==> src/rtl/collision_issue_ctrl.sv <==
// -----------------------------------------------------------------------------
// collision_issue_ctrl
//
// Paces voxel line segments from the G-code segment source into the
// CollisionDetect block. Incoming segments are buffered in a small FIFO and
// issued to the detector no closer together than GAP cycles. Detector hits are
// forwarded and counted, and the end of a job is signalled DRAIN+1 cycles after
// the segment flagged as last has been issued.
//
// Parameters:
//   DEPTH  FIFO entries (power of two, 2..64)
//   GAP    minimum cycles between detector issues (1..15)
//   DRAIN  cycles waited after the last issue before done (1..255)
//
// Ports:
//   clk, reset         single clock, synchronous active-high reset
//   s_val/s_rdy        segment source handshake
//   s_seg, s_last      segment {x1,y1,z1,x2,y2,z2} and end-of-job marker
//   cd_in_val, cd_seg  issue strobe and segment to CollisionDetect
//   cd_out_val         detector hit strobe
//   cd_lineID          detector line id of the hit
//   hit_val, hit_line  registered copy of the latest hit
//   first_line         line id of the first hit of the current job
//   hit_cnt            saturating hit counter for the current job
//   issue_cnt          wrapping count of issued segments for the current job
//   busy               controller is not idle
//   done               one-cycle end-of-job pulse
// -----------------------------------------------------------------------------
module collision_issue_ctrl #(
  parameter int DEPTH = 8,
  parameter int GAP   = 2,
  parameter int DRAIN = 16
) (
  input  logic        clk,
  input  logic        reset,
  input  logic        s_val,
  output logic        s_rdy,
  input  logic [47:0] s_seg,
  input  logic        s_last,
  output logic        cd_in_val,
  output logic [47:0] cd_seg,
  input  logic        cd_out_val,
  input  logic [7:0]  cd_lineID,
  output logic        hit_val,
  output logic [7:0]  hit_line,
  output logic [7:0]  first_line,
  output logic [15:0] hit_cnt,
  output logic [15:0] issue_cnt,
  output logic        busy,
  output logic        done
);

  localparam int AW = $clog2(DEPTH);

  typedef enum logic [1:0] {
    ST_IDLE  = 2'd0,
    ST_RUN   = 2'd1,
    ST_DRAIN = 2'd2,
    ST_DONE  = 2'd3
  } state_t;

  state_t      r_state;
  logic [48:0] r_mem [DEPTH];
  logic [AW:0] r_wr_ptr;
  logic [AW:0] r_rd_ptr;
  logic [3:0]  r_pace;
  logic [7:0]  r_drain_cnt;
  logic        r_last_seen;
  logic        r_first_vld;
  logic        r_cd_in_val;
  logic [47:0] r_cd_seg;
  logic [15:0] r_issue_cnt;
  logic        r_done;
  logic        r_hit_val;
  logic [7:0]  r_hit_line;
  logic [7:0]  r_first_line;
  logic [15:0] r_hit_cnt;

  logic        w_full;
  logic        w_empty;
  logic        w_rdy;
  logic        w_push;
  logic        w_start;
  logic        w_issue;
  logic [48:0] w_head;
  logic [15:0] w_hit_base;
  logic        w_fv_base;

  // FIFO status, handshake and issue decode from registered state
  always_comb begin
    w_full  = (r_wr_ptr[AW] != r_rd_ptr[AW]) &&
              (r_wr_ptr[AW-1:0] == r_rd_ptr[AW-1:0]);
    w_empty = (r_wr_ptr == r_rd_ptr);
    // reset gates ready so nothing is taken while the block is held in reset
    w_rdy   = !reset && !w_full && !r_last_seen &&
              ((r_state == ST_IDLE) || (r_state == ST_RUN));
    w_push  = s_val && w_rdy;
    w_start = (r_state == ST_IDLE) && w_push;
    w_issue = (r_state == ST_RUN) && !w_empty && (r_pace == 4'd0);
    w_head  = r_mem[r_rd_ptr[AW-1:0]];
    // a job start clears the per-job hit tracking before a same-edge hit lands
    if (w_start) begin
      w_hit_base = 16'd0;
      w_fv_base  = 1'b0;
    end else begin
      w_hit_base = r_hit_cnt;
      w_fv_base  = r_first_vld;
    end
  end

  // FIFO storage write port (contents need no reset; pointers define validity)
  always_ff @(posedge clk) begin
    if (w_push) begin
      r_mem[r_wr_ptr[AW-1:0]] <= {s_last, s_seg};
    end
  end

  // FIFO read/write pointers
  always_ff @(posedge clk) begin
    if (reset) begin
      r_wr_ptr <= '0;
      r_rd_ptr <= '0;
    end else begin
      if (w_push) begin
        r_wr_ptr <= r_wr_ptr + {{AW{1'b0}}, 1'b1};
      end
      if (w_issue) begin
        r_rd_ptr <= r_rd_ptr + {{AW{1'b0}}, 1'b1};
      end
    end
  end

  // Job FSM with issue pacing, issue outputs and end-of-job pulse
  always_ff @(posedge clk) begin
    if (reset) begin
      r_state     <= ST_IDLE;
      r_pace      <= 4'd0;
      r_drain_cnt <= 8'd0;
      r_last_seen <= 1'b0;
      r_cd_in_val <= 1'b0;
      r_cd_seg    <= 48'd0;
      r_issue_cnt <= 16'd0;
      r_done      <= 1'b0;
    end else begin
      r_cd_in_val <= 1'b0;
      r_done      <= 1'b0;
      // pace counts down to zero between issues; zero means the detector may take one
      if (w_issue) begin
        r_cd_in_val <= 1'b1;
        r_cd_seg    <= w_head[47:0];
        r_issue_cnt <= r_issue_cnt + 16'd1;
        r_pace      <= 4'(GAP - 1);
      end else if (r_pace != 4'd0) begin
        r_pace <= r_pace - 4'd1;
      end
      case (r_state)
        ST_IDLE: begin
          if (w_start) begin
            r_state     <= ST_RUN;
            r_issue_cnt <= 16'd0;
            // a one-segment job can be flagged last on its very first accept
            r_last_seen <= s_last;
          end
        end
        ST_RUN: begin
          if (w_push && s_last) begin
            r_last_seen <= 1'b1;
          end
          if (w_issue && w_head[48]) begin
            r_state     <= ST_DRAIN;
            r_drain_cnt <= 8'(DRAIN);
          end
        end
        ST_DRAIN: begin
          r_drain_cnt <= r_drain_cnt - 8'd1;
          if (r_drain_cnt == 8'd1) begin
            r_state <= ST_DONE;
          end
        end
        ST_DONE: begin
          // done rises as we return to IDLE, which also re-opens the source
          r_done      <= 1'b1;
          r_last_seen <= 1'b0;
          r_state     <= ST_IDLE;
        end
        default: begin
          r_state <= ST_IDLE;
        end
      endcase
    end
  end

  // Detector hit forwarding and per-job hit statistics
  always_ff @(posedge clk) begin
    if (reset) begin
      r_hit_val    <= 1'b0;
      r_hit_line   <= 8'd0;
      r_first_line <= 8'd0;
      r_first_vld  <= 1'b0;
      r_hit_cnt    <= 16'd0;
    end else begin
      r_hit_val <= cd_out_val;
      if (cd_out_val) begin
        r_hit_line  <= cd_lineID;
        r_hit_cnt   <= (w_hit_base == 16'hFFFF) ? 16'hFFFF : (w_hit_base + 16'd1);
        r_first_vld <= 1'b1;
        if (!w_fv_base) begin
          r_first_line <= cd_lineID;
        end
      end else begin
        r_hit_cnt   <= w_hit_base;
        r_first_vld <= w_fv_base;
      end
    end
  end

  assign s_rdy      = w_rdy;
  assign busy       = (r_state != ST_IDLE);
  assign cd_in_val  = r_cd_in_val;
  assign cd_seg     = r_cd_seg;
  assign issue_cnt  = r_issue_cnt;
  assign done       = r_done;
  assign hit_val    = r_hit_val;
  assign hit_line   = r_hit_line;
  assign first_line = r_first_line;
  assign hit_cnt    = r_hit_cnt;

endmodule

==> config.mk <==
export PLATFORM = asap7
export DESIGN_NAME = collision_issue_ctrl
export DESIGN_NICKNAME = d
export VERILOG_FILES = /design/src/rtl/collision_issue_ctrl.sv
export SDC_FILE = /design/constraint.sdc
export NUM_CORES = 1
export LEC_CHECK = 0
export ABC_AREA = 1
export BUFFER_PORTS_ARGS = -buffer_cell BUFx2_ASAP7_75t_R
export CAP_MARGIN = 40
export CORE_UTILIZATION = 35
export CORNER = TC
export DETAILED_ROUTE_END_ITERATION = 8
export PLACE_DENSITY_LB_ADDON = 0.05
export SYNTH_ARGS = -nofsm -noshare
export SYNTH_HDL_FRONTEND = slang
export SYNTH_SLANG_ARGS = --single-unit
==> constraint.sdc <==
# times in ps, capacitances in fF
create_clock -name clk -period 460 [get_ports clk]
set_clock_uncertainty 5 [all_clocks]
set_input_delay 46 -clock clk [delete_from_list [all_inputs] [get_ports clk]]
set_output_delay 46 -clock clk [all_outputs]
set_load 0.5 [all_outputs]
==> flow_summary_export.csv, run 1 <==
group,metric,value,unit
timing,period_minus_slack,426,ps
pwr,p_leak,0.334,µW
drt,drc,0,
placement,place_congestion,0.531,
setup_path,reg2reg_slack,34,ps
setup_path,crit_chain,"XOR2x2 -> NOR3x1 -> AOI21x1 -> NAND2x2 -> NOR2x2 -> NAND2x2 -> NOR2x2 -> BUFx3 -> NOR2x1 -> AO21x1 -> BUFx2",
synthesis,syn_inst,2506,
min_path,hold_class,"in2reg",
min_path,hp-start,"s_seg[28]",
setup_path,critPathMaxStageDelay,73,ps
final_layout,area_growth,11.6,%
drt,vias,21969,
setup_path,critPathKind,"reg2reg",
timing,post-route-period-util,0.926,
min_path,hold_end,"r_mem[3][28]",
synthesis,syn-cell-area,327,µm²
placement,dpl_worst_slack,28.4,ps
setup_path,critPathBufInv,2,
placement,io_buffers,161,
min_path,whs_path_depth,4,
timing,fmax,2.35,GHz
drt,vias_per_cell,7.21,
setup_path,reg2reg_from,"r_wr_ptr[1]",
clock_tree,cts_root_buf,"BUFx8",
setup_path,worstPathArrival,513,ps
timing,final_max_slew_viol_count,0,
global_route,grt_usage,0.0813,
drt,firstDrtPassIters,5,
final_layout,layout-drive-gt1-share,0.195,
synthesis,seq_area_frac_synth,0.462,
timing,setup_ws,33.8,ps
outcome,outcome,"completed",
timing,setup-tns-final,0,ps
setup_path,cpLargestDelayFamily,"simple AND/OR/NAND/NOR gates",
final_layout,final_common_cell,"AO21x1",
drt,ant_nets,0,
setup_path,cp_data_required_time,547,ps
final_layout,layout_common_cells,"855 x AO21x1, 515 x DFFHQNx1, 437 x NOR2x1, 349 x BUFx2, 144 x INVx1",
global_route,grt_pass1_wl,11200,µm
setup_path,start_kind,"flop",
global_route,grt_pass1_vias,20367,
timing,hold_ws,6.82,ps
final_layout,stdcell_count,3049,
synthesis,avgSynthCellArea,0.131,µm²
final_layout,nets,2808,
clock_tree,path_clk_slew,18,ps
clock_tree,numClockSinks,518,
final_layout,antennaDiodeCount,0,
pwr,peakVddDrop,3560,µV
floorplan,fp.dieW,32.6,µm
setup_path,reg2reg_depth,11,
floorplan,initial_core_util,0.355,
setup_path,crit_start,"r_wr_ptr[1]",
clock_tree,clock_tree.buffer_depth,3,
drt,drt-initial-drc-count,443,
flow_run,cap_violations,0,
timing,rsz0062_at_grt,"no",
synthesis,async_flop_share,0,
floorplan,dieHeight,32.6,µm
clock_tree,cts_tree,"built",
timing,report.final.hold_viol_count,0,
clock_tree,cts_max_level,1,
global_route,grt_max_degree,123,
global_route,gr-total-overflow,0,
final_layout,postLayoutCellArea,365,µm²
setup_path,worstPathMaxFanout,32,
placement,hpwl,4350,µm
timing,setup_violations,0,
setup_path,reg2reg_to,"r_mem[3][36]",
timing,slew_headroom,0.515,
timing,tightest_slew,155,ps
clock_tree,cts_buffers,31,
clock_tree,clk_latency,106,ps
floorplan,dieArea,1060,µm²
synthesis,yosysWarnings,1,
placement,dpl_cell_area,338,µm²
floorplan,core_area,923,µm²
synthesis,ys_types,37,
drt,routed_wl,7390,µm
placement,placed_cells,2811,
floorplan,rows,112,
setup_path,cp_num_cells,11,
floorplan,io_pins,162,
clock_tree,cts_setup_buffers,0,
synthesis,ys_ff_latch,518,
drt,routedWlPerCell,2.42,µm
setup_path,end_kind,"flop",
setup_path,slowest_stage,"DFFHQNx1",
synthesis,syn_nets,2567,
pwr,p_per_area,9300,nW/µm²
synthesis,synth_ff_type,"DFFHQNx1",
==> worst max path at each step <==
stage,endpoint
global route,r_mem[3][36]
global placement,r_mem[5][21]
finish,r_mem[3][36]
CTS,r_mem[5][30]
detailed placement,r_mem[5][22]
floorplan,hit_cnt[5]
==> state kept, by name (all words and copies together) (netlist names), named ones only <==
signal / count
r_state: 2
r_pace: 4
first_line: 8
r_wr_ptr: 4
r_drain_cnt: 8
r_mem: 392
hit_val: 1
r_last_seen: 1
r_rd_ptr: 4
cd_in_val: 1
hit_line: 8
hit_cnt: 16
issue_cnt: 16
r_first_vld: 1
cd_seg: 48
done: 1
==> layer usage <==
metal,part of all wire,routed length (µm),global-route usage,vias up
M6,0,0,0,0
M4,0.048,358,0.0136,148
M5,0.022,163,0.0122,0
M1,-,-,-,8867
M7,0,0,0,-
M2,0.46,3410,0.205,12241
M3,0.47,3450,0.163,713
==> report_power, final <==
group          switching, µW  total (µW)  internal (µW)
clock network            481        1060            575
logic                    249         607            357
registers                112        1730           1620
total                    842        3400           2550
==> repair_timing <==
item / CTS / global route
setup endpoints to repair: 0 / 2
gates resized for setup: 0 / 1
hold buffers: 182 / 1
hold endpoints to repair: 416 / 1
==> cell usage after synthesis (3+ instances only) <==
cell      count  area (µm²)
AO21x1      855        74.8
NOR3x1        8        1.28
BUFx2       116        8.46
XNOR2x2       5       0.802
OA21x2       30        3.06
NAND3x1      12        1.92
AND2x2       10       0.875
BUFx5         3       0.350
BUFx3        51        4.46
NOR2x2       10        1.46
AND3x1       29        2.54
OAI21x1      14        1.63
NAND2x2       6       0.875
NAND2x1      76        6.65
AND4x1        4       0.408
AO22x1       49        6.43
XOR2x2       10        1.60
NOR2x1      437        38.2
AOI21x1      71        8.28
DFFHQNx1    518         151
OA22x2        7        1.02
INVx1       146        6.39
OR3x1         7       0.612
OA211x2       7       0.816
BUFx6f        9        1.31
==> per-stage QoR <==
stage	total power (µW)	utilization
finish	3400	0.396
CTS	3420	0.395
floorplan	2270	-
global route	3500	0.396
global placement	2350	0.367
detailed placement	2350	0.367
==> worst min-delay path, cell delays in order <==
cell and delay, ps:
BUFx2 15, BUFx2 17, BUFx2 26, AO21x1 25
==> kinds of logic after synthesis <==
logic type | count (synthesis) | synth area share
AOI/OAI and AO/OA | 1038 | 0.296
and+or+nand+nor | 603 | 0.169
DFF | 518 | 0.462
buffers and inverters | 331 | 0.0657
xor gates and xnor gates | 16 | 0.00789
==> cell type report <==
class	instances	area, µm²
fill	4522	557
multi-input combinational	1657	155
clock inverter	4	0.816
timing repair buffer	389	31.1
sequential	518	151
clock buffer	50	12.6
tap	281	8.19
inverter	150	6.75
No activity file was read; power rests on OpenSTA's default activity.
==> run 2, diff against run 1 <==
==> constraint.sdc (replaced) <==
# times in ps, capacitances in fF
create_clock -name clk -period 420 [get_ports clk]
set_clock_uncertainty 5 [all_clocks]
set_input_delay 42 -clock clk [delete_from_list [all_inputs] [get_ports clk]]
set_output_delay 42 -clock clk [all_outputs]
set_load 0.5 [all_outputs]
==> flow_summary_export.csv, run 2 (synthesized netlist as in run 1, its figures left out) <==
group,metric,value,unit
timing,slew_headroom,0.349,
global_route,grt_pass1_wl,11300,µm
timing,fmax,2.47,GHz
clock_tree,numClockSinks,518,
placement,placed_cells,2806,
floorplan,dieHeight,32.6,µm
pwr,p_per_area,10200,nW/µm²
min_path,whs_path_depth,5,
clock_tree,cts_tree,"built",
min_path,hold_class,"in2reg",
drt,drt-initial-drc-count,431,
placement,place_congestion,0.540,
setup_path,reg2reg_slack,16,ps
min_path,hold_end,"r_mem[1][2]",
global_route,grt_pass1_vias,20865,
clock_tree,cts_buffers,30,
final_layout,final_common_cell,"AO21x1",
clock_tree,clk_latency,114,ps
drt,firstDrtPassIters,4,
timing,rsz0062_at_grt,"no",
min_path,hp-start,"s_seg[2]",
setup_path,worstPathMaxFanout,76,
placement,hpwl,4200,µm
clock_tree,clock_tree.buffer_depth,3,
global_route,grt_max_degree,121,
setup_path,worstPathArrival,492,ps
setup_path,end_kind,"flop",
final_layout,stdcell_count,3102,
drt,routed_wl,7400,µm
floorplan,io_pins,162,
global_route,grt_usage,0.0814,
setup_path,critPathKind,"reg2reg",
setup_path,cp_data_required_time,508,ps
final_layout,layout-drive-gt1-share,0.210,
clock_tree,cts_root_buf,"BUFx8",
placement,io_buffers,161,
setup_path,reg2reg_depth,10,
timing,post-route-period-util,0.963,
drt,ant_nets,0,
final_layout,nets,2858,
timing,setup-tns-final,0,ps
drt,drc,0,
final_layout,fillerInstances,4466,
pwr,peakVddDrop,5530,µV
timing,final_max_slew_viol_count,0,
clock_tree,cts_max_level,1,
setup_path,reg2reg_to,"r_mem[1][35]",
floorplan,core_area,923,µm²
floorplan,fp.dieW,32.6,µm
timing,setup_violations,0,
final_layout,area_growth,13.1,%
final_layout,largest_register_ff_count,392,
flow_run,cap_violations,0,
setup_path,start_kind,"flop",
final_layout,layout_common_cells,"855 x AO21x1, 514 x DFFHQNx1, 437 x NOR2x1, 401 x BUFx2, 144 x INVx1",
outcome,outcome,"completed",
final_layout,utilization,0.401,
floorplan,rows,112,
pwr,p_leak,0.341,µW
floorplan,dieArea,1060,µm²
drt,vias_per_cell,7.17,
final_layout,antennaDiodeCount,0,
pwr,p_total,3770,µW
drt,routedWlPerCell,2.39,µm
timing,setup_ws,15.5,ps
floorplan,initial_core_util,0.355,
setup_path,reg2reg_from,"r_wr_ptr[0]",
timing,tightest_slew,208,ps
drt,vias,22231,
global_route,gr-total-overflow,0,
placement,dpl_worst_slack,4.88,ps
timing,report.final.hold_viol_count,0,
clock_tree,path_clk_slew,18,ps
timing,period_minus_slack,404,ps
## run 2: cell count changes in the layout (fill, tap and decap cells not counted), sizes merged
cell and delta:
CKINVDC -2, INV +8, BUF +47
## run 2: report_power, final
part | internal, µW | switching (µW)
Sequential | 1770 | 121
Combinational | 407 | 280
Clock | 649 | 539
Total | 2830 | 941
## run 2: worst max-delay path by stage
stage | from | to | slack, ps
after floorplan | r_wr_ptr[1] | hit_cnt[5] | 63
after global placement | r_wr_ptr[1] | r_wr_ptr[3] | 9
after detailed placement | r_wr_ptr[1] | r_wr_ptr[3] | 5
after CTS | r_wr_ptr[0] | r_mem[3][26] | 5
after global routing | r_wr_ptr[0] | r_mem[1][28] | 0.9
final | r_wr_ptr[0] | r_mem[1][35] | 16
## run 2: repair_timing
item | 4_1_cts | 5_1_grt
resized for setup | 0 | 2
endpoints found under the hold margin | 423 | 21
endpoints found under the setup margin | 0 | 111
hold buffers | 225 | 12
setup buffers | 0 | 3
## run 2: worst max-delay path, cell delays in order (launching register included)
cell      delay, ps
DFFHQNx2         75
XOR2x2           45
NOR3x1           14
AOI21x1          22
NAND2x2          18
NOR2x2           20
AND3x1           41
BUFx24           36
NOR2x1           24
AO21x1           25
BUFx2            19
## run 2: per-layer routing
metal  track usage  vias to the layer above  wire length [µm]
M1               -                     8970                 -
M2           0.209                    12365              3460
M3           0.162                      755              3410
M4          0.0118                      141               351
M5          0.0126                        0               177
M6               0                        0                 0
M7               0                        -                 0
## run 2: stage by stage
stage	area [µm²]	hold slack, ps
after global routing	370	2.14
after floorplan	327	45.2
after detailed placement	339	55.6
final	370	7.67
after CTS	369	1.02
after global placement	339	55.6
## run 2: final cells by class
type / count / area [µm²] / area share
multi-input combinational: 1657 / 155 / 0.418
sequential: 518 / 151 / 0.408
timing repair buffer: 440 / 35.7 / 0.0965
clock buffer: 46 / 12.7 / 0.0343
tap: 281 / 8.19 / 0.0221
inverter: 150 / 6.75 / 0.0182
clock inverter: 10 / 0.816 / 0.00221
==> run 3, diff against run 2 <==
--- a/config.mk
+++ b/config.mk
@@ -8,7 +8,7 @@
 export ABC_AREA = 1
 export BUFFER_PORTS_ARGS = -buffer_cell BUFx2_ASAP7_75t_R
 export CAP_MARGIN = 40
-export CORE_UTILIZATION = 35
+export CORE_UTILIZATION = 40
 export CORNER = TC
 export DETAILED_ROUTE_END_ITERATION = 8
 export PLACE_DENSITY_LB_ADDON = 0.05
==> flow_summary_export.csv, run 3 (synthesized netlist as in run 1, its figures left out) <==
group,metric,value,unit
setup_path,critPathBufInv,2,
drt,routed_wl,7080,µm
setup_path,worstPathArrival,486,ps
setup_path,reg2reg_from,"r_wr_ptr[1]",
final_layout,layout-drive-gt1-share,0.207,
setup_path,worstPathMaxFanout,31,
placement,place_congestion,0.528,
floorplan,dieArea,937,µm²
timing,tightest_slew,186,ps
setup_path,critPathMaxStageDelay,74,ps
clock_tree,path_clk_slew,18,ps
clock_tree,cts_max_level,1,
global_route,grt_usage,0.0893,
floorplan,core_area,810,µm²
drt,drc,0,
global_route,grt_pass1_wl,11000,µm
drt,vias,21958,
drt,routedWlPerCell,2.30,µm
timing,period_minus_slack,397,ps
final_layout,final_common_cell,"AO21x1",
final_layout,multi_input_area,155,µm²
floorplan,initial_core_util,0.404,
placement,dpl_cell_area,338,µm²
setup_path,end_kind,"flop",
setup_path,start_kind,"flop",
setup_path,reg2reg_slack,23,ps
timing,final_max_slew_viol_count,0,
floorplan,rows,105,
final_layout,postLayoutCellArea,367,µm²
clock_tree,clock_tree.buffer_depth,3,
setup_path,critPathKind,"reg2reg",
floorplan,dieHeight,30.6,µm
global_route,grt_max_degree,116,
timing,rsz0062_at_grt,"no",
global_route,gr-total-overflow,0,
final_layout,fillerInstances,4182,
flow_run,cap_violations,0,
timing,fmax,2.52,GHz
clock_tree,cts_tree,"built",
floorplan,fp.dieW,30.6,µm
floorplan,io_pins,162,
setup_path,slowest_stage,"DFFHQNx2",
timing,post-route-period-util,0.945,
setup_path,crit_start,"r_wr_ptr[1]",
setup_path,cp_data_required_time,509,ps
placement,hpwl,4140,µm
pwr,peakVddDrop,5470,µV
clock_tree,numClockSinks,518,
final_layout,nets,2849,
drt,ant_nets,0,
setup_path,crit_chain,"XOR2x2 -> NOR3x1 -> AOI21x1 -> NAND2x2 -> NOR2x2 -> AND3x1 -> BUFx6f -> NOR2x1 -> AO21x1 -> BUFx2",
timing,report.final.hold_viol_count,0,
final_layout,layout_common_cells,"855 x AO21x1, 514 x DFFHQNx1, 437 x NOR2x1, 387 x BUFx2, 144 x INVx1",
drt,firstDrtPassIters,6,
final_layout,seqCellArea,151,µm²
final_layout,largest_register_ff_count,392,
pwr,p_leak,0.337,µW
timing,hold_ws,5.02,ps
final_layout,antennaDiodeCount,0,
drt,vias_per_cell,7.15,
global_route,grt_pass1_vias,20781,
placement,io_buffers,161,
placement,dpl_worst_slack,28.4,ps
min_path,hold_class,"in2reg",
timing,setup_violations,0,
outcome,outcome,"completed",
clock_tree,cts_root_buf,"BUFx8",
timing,slew_headroom,0.418,
final_layout,area_growth,12.3,%
min_path,hp-start,"s_seg[7]",
timing,setup-tns-final,0,ps
clock_tree,cts_buffers,30,
clock_tree,clk_latency,104,ps
pwr,p_per_area,10100,nW/µm²
setup_path,cpLargestDelayFamily,"simple AND/OR/NAND/NOR gates",
drt,drt-initial-drc-count,517,
timing,setup_ws,23.0,ps
==> run 3: cell type report <==
type	instances	area share
multi-input cells	1657	0.421
flip-flops and latches	518	0.411
repair buffers	431	0.0929
clock buffers	47	0.0331
well taps	263	0.0209
inverters	150	0.0184
clock inverters	7	0.00226
==> run 3: metrics by stage <==
stage | util | total power [µW] | cells
floorplan | - | 2480 | 2506
global placement | 0.417 | 2580 | 2793
detailed placement | 0.417 | 2580 | 2793
CTS | 0.453 | 3740 | 3069
global route | 0.454 | 3820 | 3073
finish | 0.454 | 3710 | 3073
==> run 3: metal layers <==
layer / global-route usage / wire (µm)
M7: 0 / 0
M6: 0 / 0
M5: 0.0123 / 129
M4: 0.0166 / 434
M3: 0.181 / 3330
M2: 0.223 / 3190
==> run 3: worst reg2reg max path, stage by stage, from the launching register on <==
cell,delay (ps)
DFFHQNx2,74
XOR2x2,45
NOR3x1,18
AOI21x1,22
NAND2x2,21
NOR2x2,23
AND3x1,57
BUFx6f,47
NOR2x1,34
AO21x1,24
BUFx2,19
==> run 3: final timing paths <==
kind	end	depth (start not counted)
worst max-delay path	r_mem[1][31]	10
worst min-delay path	r_mem[3][7]	4
worst max register to register	r_mem[1][31]	10
worst min register to register	r_pace[3]	2
==> run 3: power breakdown <==
part           internal [µW]  switching (µW)
clock                    609             528
combinational            400             279
sequential              1780             122
total                   2780             928
==> run 3: repair_timing <==
action | in CTS | in global routing
resized for setup | 0 | 1
hold endpoints to repair | 422 | 1
setup buffers | 0 | 2
hold buffers | 222 | 1
endpoints found under the setup margin | 0 | 25
